==> src/rtl/rtc_bus_pkg.sv <==
// Shared definitions for the RTC multiplexed address/data bus sequencer:
// state encoding, default phase timing and RTC register map.
package rtc_bus_pkg;

  typedef enum logic [2:0] {
    ST_IDLE   = 3'd0,
    ST_ADDR   = 3'd1,
    ST_HOLD   = 3'd2,
    ST_TURN   = 3'd3,
    ST_STROBE = 3'd4,
    ST_RECOV  = 3'd5
  } state_t;

  localparam int PHASE_CYC_DEF = 5;
  localparam int RECOV_CYC_DEF = 4;

  localparam logic [7:0] RTC_SECONDS = 8'h00;
  localparam logic [7:0] RTC_MINUTES = 8'h02;
  localparam logic [7:0] RTC_HOURS   = 8'h04;
  localparam logic [7:0] RTC_DAY     = 8'h07;
  localparam logic [7:0] RTC_MONTH   = 8'h08;
  localparam logic [7:0] RTC_YEAR    = 8'h09;
  localparam logic [7:0] RTC_REG_A   = 8'h0A;
  localparam logic [7:0] RTC_REG_B   = 8'h0B;
  localparam logic [7:0] RTC_REG_C   = 8'h0C;
  localparam logic [7:0] RTC_REG_D   = 8'h0D;

endpackage

==> src/rtl/rtc_bus_sequencer_rr_arbiter_2.sv <==
// Two-input round-robin arbiter. The pointer holds the last winner and only
// moves when the sequencer accepts a grant, so idle cycles never rotate it.
module rr_arbiter_2 (
  input  logic       clk,
  input  logic       reset,
  input  logic [1:0] req,
  input  logic       accept,
  output logic       win,
  output logic       any
);

  logic last;

  assign any = |req;

  // On contention the requester that did not win last time goes first.
  always_comb win = (req == 2'b11) ? ~last : req[1];

  always_ff @(posedge clk or posedge reset) begin
    if (reset)       last <= 1'b1;
    else if (accept) last <= win;
  end

endmodule

==> src/rtl/rtc_bus_sequencer.sv <==
// Sequencer for the RTC multiplexed AD bus: arbitrates two requesters and runs
// each read/write through ADDR, HOLD, TURN, STROBE and RECOV with registered strobes.
module rtc_bus_sequencer
  import rtc_bus_pkg::*;
#(
  parameter int PHASE_CYC = PHASE_CYC_DEF,
  parameter int RECOV_CYC = RECOV_CYC_DEF,
  parameter int CNT_W     = 4
) (
  input  logic       clk,
  input  logic       reset,
  input  logic [1:0] req,
  input  logic [1:0] we,
  input  logic [7:0] addr0,
  input  logic [7:0] addr1,
  input  logic [7:0] wdata0,
  input  logic [7:0] wdata1,
  output logic [1:0] gnt,
  output logic [1:0] done,
  output logic [7:0] rdata,
  output logic       busy,
  input  logic [7:0] ad_in,
  output logic [7:0] ad_out,
  output logic       ad_oe,
  output logic       a_d,
  output logic       cs_n,
  output logic       rd_n,
  output logic       wr_n
);

  localparam logic [CNT_W-1:0] PH_LAST = CNT_W'(PHASE_CYC - 1);
  localparam logic [CNT_W-1:0] RC_LAST = CNT_W'(RECOV_CYC - 1);

  state_t           state;
  logic [CNT_W-1:0] cnt;
  logic             owner;
  logic             we_q;
  logic [7:0]       addr_q;
  logic [7:0]       wdata_q;

  logic arb_win;
  logic arb_any;
  logic accept;

  assign accept = (state == ST_IDLE) && arb_any;

  rr_arbiter_2 u_arb (
    .clk    (clk),
    .reset  (reset),
    .req    (req),
    .accept (accept),
    .win    (arb_win),
    .any    (arb_any)
  );

  // Every bus output is set on the edge that enters the state it belongs to.
  always_ff @(posedge clk or posedge reset) begin
    if (reset) begin
      state   <= ST_IDLE;
      cnt     <= '0;
      owner   <= 1'b0;
      we_q    <= 1'b0;
      addr_q  <= 8'h00;
      wdata_q <= 8'h00;
      gnt     <= 2'b00;
      done    <= 2'b00;
      rdata   <= 8'h00;
      busy    <= 1'b0;
      ad_out  <= 8'h00;
      ad_oe   <= 1'b0;
      a_d     <= 1'b0;
      cs_n    <= 1'b1;
      rd_n    <= 1'b1;
      wr_n    <= 1'b1;
    end else begin
      gnt  <= 2'b00;
      done <= 2'b00;
      cnt  <= cnt + 1'b1;
      case (state)
        ST_IDLE: begin
          cnt <= '0;
          if (arb_any) begin
            owner   <= arb_win;
            we_q    <= we[arb_win];
            addr_q  <= arb_win ? addr1 : addr0;
            wdata_q <= arb_win ? wdata1 : wdata0;
            gnt     <= arb_win ? 2'b10 : 2'b01;
            busy    <= 1'b1;
            a_d     <= 1'b1;
            ad_oe   <= 1'b1;
            ad_out  <= arb_win ? addr1 : addr0;
            cs_n    <= 1'b1;
            state   <= ST_ADDR;
          end
        end
        ST_ADDR: begin
          if (cnt == PH_LAST) begin
            cnt   <= '0;
            a_d   <= 1'b0;
            cs_n  <= 1'b0;
            state <= ST_HOLD;
          end
        end
        ST_HOLD: begin
          if (cnt == PH_LAST) begin
            cnt   <= '0;
            ad_oe <= we_q;
            if (we_q) ad_out <= wdata_q;
            state <= ST_TURN;
          end
        end
        ST_TURN: begin
          if (cnt == PH_LAST) begin
            cnt   <= '0;
            rd_n  <= we_q;
            wr_n  <= ~we_q;
            state <= ST_STROBE;
          end
        end
        ST_STROBE: begin
          if (cnt == PH_LAST) begin
            cnt   <= '0;
            cs_n  <= 1'b1;
            rd_n  <= 1'b1;
            wr_n  <= 1'b1;
            done  <= owner ? 2'b10 : 2'b01;
            if (!we_q) rdata <= ad_in;
            state <= ST_RECOV;
          end
        end
        ST_RECOV: begin
          // Write data is held for the first recovery cycle only.
          ad_oe <= 1'b0;
          if (cnt == RC_LAST) begin
            cnt   <= '0;
            busy  <= 1'b0;
            state <= ST_IDLE;
          end
        end
        default: begin
          cnt   <= '0;
          busy  <= 1'b0;
          a_d   <= 1'b0;
          ad_oe <= 1'b0;
          cs_n  <= 1'b1;
          rd_n  <= 1'b1;
          wr_n  <= 1'b1;
          state <= ST_IDLE;
        end
      endcase
    end
  end

endmodule

==> config.mk <==
export PLATFORM = ihp-sg13g2
export DESIGN_NAME = rtc_bus_sequencer
export DESIGN_NICKNAME = d
export VERILOG_FILES = /design/src/rtl/rtc_bus_pkg.sv /design/src/rtl/rtc_bus_sequencer_rr_arbiter_2.sv /design/src/rtl/rtc_bus_sequencer.sv
export SDC_FILE = /design/constraint.sdc
export NUM_CORES = 1
export LEC_CHECK = 0
export BUFFER_PORTS_ARGS = -buffer_cell sg13g2_buf_2
export CAP_MARGIN = 10
export CORE_AREA = 17 17 109 112
export DETAILED_ROUTE_END_ITERATION = 8
export DIE_AREA = 0 0 126 129
export GPL_ROUTABILITY_DRIVEN = 0
export HOLD_SLACK_MARGIN = 0.02
export PLACE_DENSITY_LB_ADDON = 0.05
export SLEW_MARGIN = 20
export SYNTH_ARGS = -nofsm -noshare
export SYNTH_HDL_FRONTEND = slang
export SYNTH_SLANG_ARGS = --single-unit
==> constraint.sdc <==
create_clock -name clk -period 1.7 [get_ports clk]
set_input_delay 0.34 -clock clk [delete_from_list [all_inputs] [get_ports clk]]
set_output_delay 0.34 -clock clk [all_outputs]
set_load 0.02 [all_outputs]
==> flow_summary.toml, run 1 <==
[synth]
synthesis.area_um2 = 4130
synth_ff_type = "dfrbpq_1"
yosysMostFrequentCell = "dfrbpq_1"
synth_largest_area_cell = "dfrbpq_1"
synthCells = 226
netlist.area_leader.share_pct = 52.2
syn_avg_cell_area_um2 = 18.3
yosys_warnings = 1
synth_fp_nets = 272
synth_area_leaders = "dfrbpq_1 52%, mux2_1 15%, o21ai_1 3.7%, a22oi_1 3.4%, a21oi_1 3.3%"
synth_cell_types = 30
seq_area_frac_synth_pct = 52.2
synthTopCellsByCount = "44 x dfrbpq_1, 34 x mux2_1, 17 x o21ai_1"
ys_ff_latch = 44

[die]
die_x_um = 126
io_pins = 72
die_y_um = 129
std_cell_rows = 24
dieArea_um2 = 16300
tapCellCount = 0
start_util_pct = 49.7
fp.coreArea_um2 = 8320

[drt]
wl_mm = 8.21
vias = 1924
dr.pass1.iters = 4
ant_nets = 0
drt_iter0_drc = 161
vias_per_cell = 6.03
drc_errors = 0
wl_per_cell_um = 25.7

[run]
maxCapViolCount = 0

[critical_path]
arrival_ns = 1.39
start_kind = "flip-flop"
worstPathMaxFanout = 8
crit_family = "simple AND/OR/NAND/NOR gates"
cp_data_required_time_ns = 1.81
crit_chain = "nor2b_2 > nand2_2 > nor3_2 > mux2_1"
critical_path_buf_inv_count = 0
max_stage_delay_ns = 0.34
worst_path_max_delay_cell = "nor3_2"
worstSetupEndpointType = "flip-flop"
critPathKind = "reg -> reg"

[final_layout]
areaGrowthSynthToFinish_pct = 20.6
nets = 363
final_layout_size_suffix_gt1_share_pct = 28.2
nFillCells = 447
antennaDiodeCount = 0
stdcell_count = 319

[clock_tree]
cts_tree = "built"
clockRootBuffer = "buf_4"
cts.sinks = 44
ctsHoldBuffers = 0
worstSkewPairLatency_ns = 0.23
cts_buffers = 9
cts_resized = 0
cts.htree.levels = 3
path_clk_slew_ns = 0.05
cts_setup_buffers = 0
clockBufferDepth = 2

[grt]
grt_pass1_vias = 2032
grt-ovfl-total = 0
grt_pass1_wl_mm = 12.7
grt_use_total_pct = 7.19
antenna_found_initial = 0
grt_max_degree = 9

[placement]
dpl.cell_count = 306
post-dp-hpwl_mm = 6.61
portBuffers = 71

[sta]
period_needed_ns = 1.28
final-setup-viol-count = 0
worstMarginPinSlew_ns = 0.368
period_share_pct = 75.2
hold_violations = 0
drv_fanout = 0
fin_setup_tns_ns = 0
max_freq_mhz = 782
worst_clock_skew_ns = 0.00553
slew_headroom_pct = 85.3
timing.hold.ws_ns = 0.299
drv_slew = 0
grt_setup_unrepaired = "false"

[run_status]
outcome = "complete, no violations"

[min_path]
min_path_type = "in -> reg"

[power]
leakagePower_nw = 236
powerDensity_nw_per_um2 = 747
max-vdd-ir-drop_uv = 5040
-- power by group --
group	switching [mW]	internal, mW
Clock	0.220	0.201
Combinational	0.629	0.562
Sequential	0.197	1.91
Total	1.05	2.68
-- per-layer routing --
layer	GRT usage [%]	wire, µm	up-vias
Metal1	-	-	1016
Metal2	18.2	4340	870
Metal3	11.4	3690	38
Metal4	0.0902	185	0
Metal5	0	0	-
-- layout by cell type, fill, tap and decap left out, types with 6 or more instances in the layout --
master / n
nor2_1: 15
buf_2: 74
inv_1: 13
nand2_1: 7
a22oi_1: 13
dfrbpq_1: 44
and2_1: 12
buf_4: 9
nand2b_1: 6
mux2_1: 34
a21oi_1: 15
nor3_1: 14
buf_1: 18
o21ai_1: 17
-- stage by stage --
stage	setup WS, ns	utilization [%]	total power [mW]	instance area [µm²]
detailed placement	0.344	58.1	3.33	4830
finish	0.421	59.9	3.72	4980
floorplan	0.384	-	2.94	4130
global placement	0.370	58.1	3.32	4830
CTS	0.419	59.9	3.75	4980
global route	0.288	59.9	3.95	4980
-- flip-flops by register name, summed over array words and instances (netlist names), 2 cells and up --
signal / count
ad_out: 8
gnt: 2
rdata: 8
cnt: 4
done: 2
wdata_q: 8
state: 3
-- layout make-up --
type	count	area (µm²)	share of cell area, %
inverter	10	56.2	1.13
multi-input combinational	160	1820	36.5
clock buffer	9	131	2.62
sequential	44	2160	43.2
timing repair buffer	92	802	16.1
clock inverter	4	21.8	0.437
-- cells by family (layout without fill, tap and decap cells) --
group,after synthesis,in the layout,share of synthesized area [%]
multiplexers,34,34,14.9
AO/OA/AOI/OAI,48,48,11.4
XOR/XNOR,4,4,1.40
flip-flops,44,44,52.2
AND/OR/NAND/NOR,74,74,16.2
buffers and inverters,22,115,3.86
-- worst paths after layout --
kind / start / end / slack (ns) / cells past startpoint
min in group asynchronous: reset / ad_out[5]$_DFFE_PP0P_ / 0.50 / 3
setup reg to reg: cnt[2]$_DFF_PP0_ / rdata[2]$_DFFE_PP0P_ / 0.42 / 4
hold reg to reg: ad_oe$_DFFE_PP0P_ / ad_oe$_DFFE_PP0P_ / 0.31 / 2
setup / recovery: cnt[2]$_DFF_PP0_ / rdata[2]$_DFFE_PP0P_ / 0.42 / 4
max in group asynchronous: reset / done[0]$_DFF_PP0_ / 0.89 / 4
hold / removal: ad_in[5] / rdata[5]$_DFFE_PP0P_ / 0.30 / 2
No activity file was read; power rests on OpenSTA's default activity.
==> run 2: changes to the inputs <==
- CORE_AREA: 17 17 109 112 -> 17 17 111 114
- DIE_AREA: 0 0 126 129 -> 0 0 128 131
- clock period: 1.7 -> 1.06 ns (I/O delays scaled with it)
==> flow_summary.toml, run 2 (same netlist as run 1, synthesis figures left out) <==
[critical_path]
worstSetupEndpointType = "flip-flop"
cp_data_required_time_ns = 1.17
start_kind = "flip-flop"
max_stage_delay_ns = 0.21
critPathKind = "reg -> reg"
worst_path_max_delay_cell = "dfrbpq_1"
crit_chain = "nor2b_2 > nand4_1 > a21o_1 > buf_8 > mux2_1"
worstPathMaxFanout = 8
arrival_ns = 1.10
crit_family = "simple AND/OR/NAND/NOR gates"
critical_path_buf_inv_count = 1

[grt]
grt_pass1_wl_mm = 12.8
grt_use_total_pct = 6.84
grt_max_degree = 9
antenna_found_initial = 0
grt_pass1_vias = 2097
grt-ovfl-total = 0

[sta]
max_freq_mhz = 1010
slew_headroom_pct = 89.6
worstMarginPinSlew_ns = 0.261
worst_clock_skew_ns = 0.00327
period_share_pct = 93.4
period_needed_ns = 0.990
grt_setup_unrepaired = "false"
final-setup-viol-count = 0
drv_slew = 0
drv_fanout = 0
hold_violations = 0
fin_setup_tns_ns = 0

[die]
dieArea_um2 = 16800
start_util_pct = 46.7
fp.coreArea_um2 = 8850
die_x_um = 128
io_pins = 72
tapCellCount = 0
die_y_um = 131
std_cell_rows = 25

[clock_tree]
clockRootBuffer = "buf_4"
cts.htree.levels = 3
worstSkewPairLatency_ns = 0.23
ctsHoldBuffers = 0
cts.sinks = 44
cts_tree = "built"
clockBufferDepth = 2
cts_setup_buffers = 0
cts_resized = 0
cts_buffers = 9
path_clk_slew_ns = 0.04

[final_layout]
nets = 383
final_cell_mix = "74 x buf_2, 43 x dfrbpq_1, 34 x mux2_1"
areaGrowthSynthToFinish_pct = 26.3
finalInstanceArea_um2 = 5220
utilization_pct = 59.0
top_regs = "ad_out (8), rdata (8), wdata_q (8)"
stdcell_count = 339
final_layout_size_suffix_gt1_share_pct = 28.9
layout_commonest_cell = "buf_2"
antennaDiodeCount = 0
nFillCells = 489

[drt]
wl_mm = 8.13
wl_per_cell_um = 24.0
drc_errors = 0
vias = 1918
drt_iter0_drc = 126
ant_nets = 0
vias_per_cell = 5.66
dr.pass1.iters = 4

[run]
maxCapViolCount = 0

[power]
leakagePower_nw = 256
powerDensity_nw_per_um2 = 1170
max-vdd-ir-drop_uv = 12000

[placement]
portBuffers = 71
post-dp-hpwl_mm = 6.61
dpl.cell_count = 326
placed_cell_area_um2 = 5070

[min_path]
min_path_type = "in -> reg"

[run_status]
outcome = "complete, no violations"
## run 2: stage by stage
step                      power (mW)  setup WS (ns)  hold slack, ns
final                           6.13         0.0702           0.170
after floorplan                 4.71        0.00598           0.249
after CTS                       6.18         0.0458           0.158
after detailed placement        5.50        0.00860           0.295
after global routing            6.50         0.0115           0.152
after global placement          5.49         0.0340           0.301
## run 2: path summary, 6_finish.rpt
kind / slack (ns) / end / cells after the start / from
max: 0.07 / ad_out[7]$_DFFE_PP0P_ / 5 / cnt[2]$_DFF_PP0_
min: 0.17 / rdata[1]$_DFFE_PP0P_ / 2 / ad_in[1]
max reg2reg: 0.07 / ad_out[7]$_DFFE_PP0P_ / 5 / cnt[2]$_DFF_PP0_
min reg2reg: 0.30 / ad_oe$_DFFE_PP0P_ / 2 / ad_oe$_DFFE_PP0P_
max in group asynchronous: 0.51 / state[2]$_DFFE_PP0P_ / 3 / reset
min in group asynchronous: 0.25 / rdata[0]$_DFFE_PP0P_ / 2 / reset
## run 2: cell type report
class                   count  area [µm²]  area share, %
flip-flops and latches     44        2160           41.3
inverters                  10        58.1           1.11
clock inverters             4        21.8          0.417
repair buffers            112        1040           19.8
clock buffers               9         131           2.50
multi-input cells         160        1820           34.8
## run 2: worst register-to-register path, delay by kind of cell (launching register included)
| family | cells | stage delay (ns) |
|---|---|---|
| AND/OR/NAND/NOR | 2 | 0.27 |
| flip-flops | 1 | 0.21 |
| AO/OA/AOI/OAI | 1 | 0.17 |
| multiplexers | 1 | 0.13 |
| buffers and inverters | 1 | 0.10 |
## run 2: layer usage
| layer | vias to the layer above | share of wire, % | routed length (µm) | track usage, % |
|---|---|---|---|---|
| Metal5 | - | 0 | 0 | 0 |
| Metal4 | 0 | 1.5 | 123 | 0.163 |
| Metal3 | 25 | 49 | 3960 | 12.2 |
| Metal2 | 833 | 50 | 4040 | 15.3 |
| Metal1 | 1060 | - | - | - |
## run 2: report_power, final
| group | switching (mW) | total (mW) | internal [mW] |
|---|---|---|---|
| clock network | 0.350 | 0.673 | 0.323 |
| registers | 0.279 | 3.35 | 3.07 |
| logic | 1.05 | 2.11 | 1.06 |
| total | 1.68 | 6.13 | 4.45 |
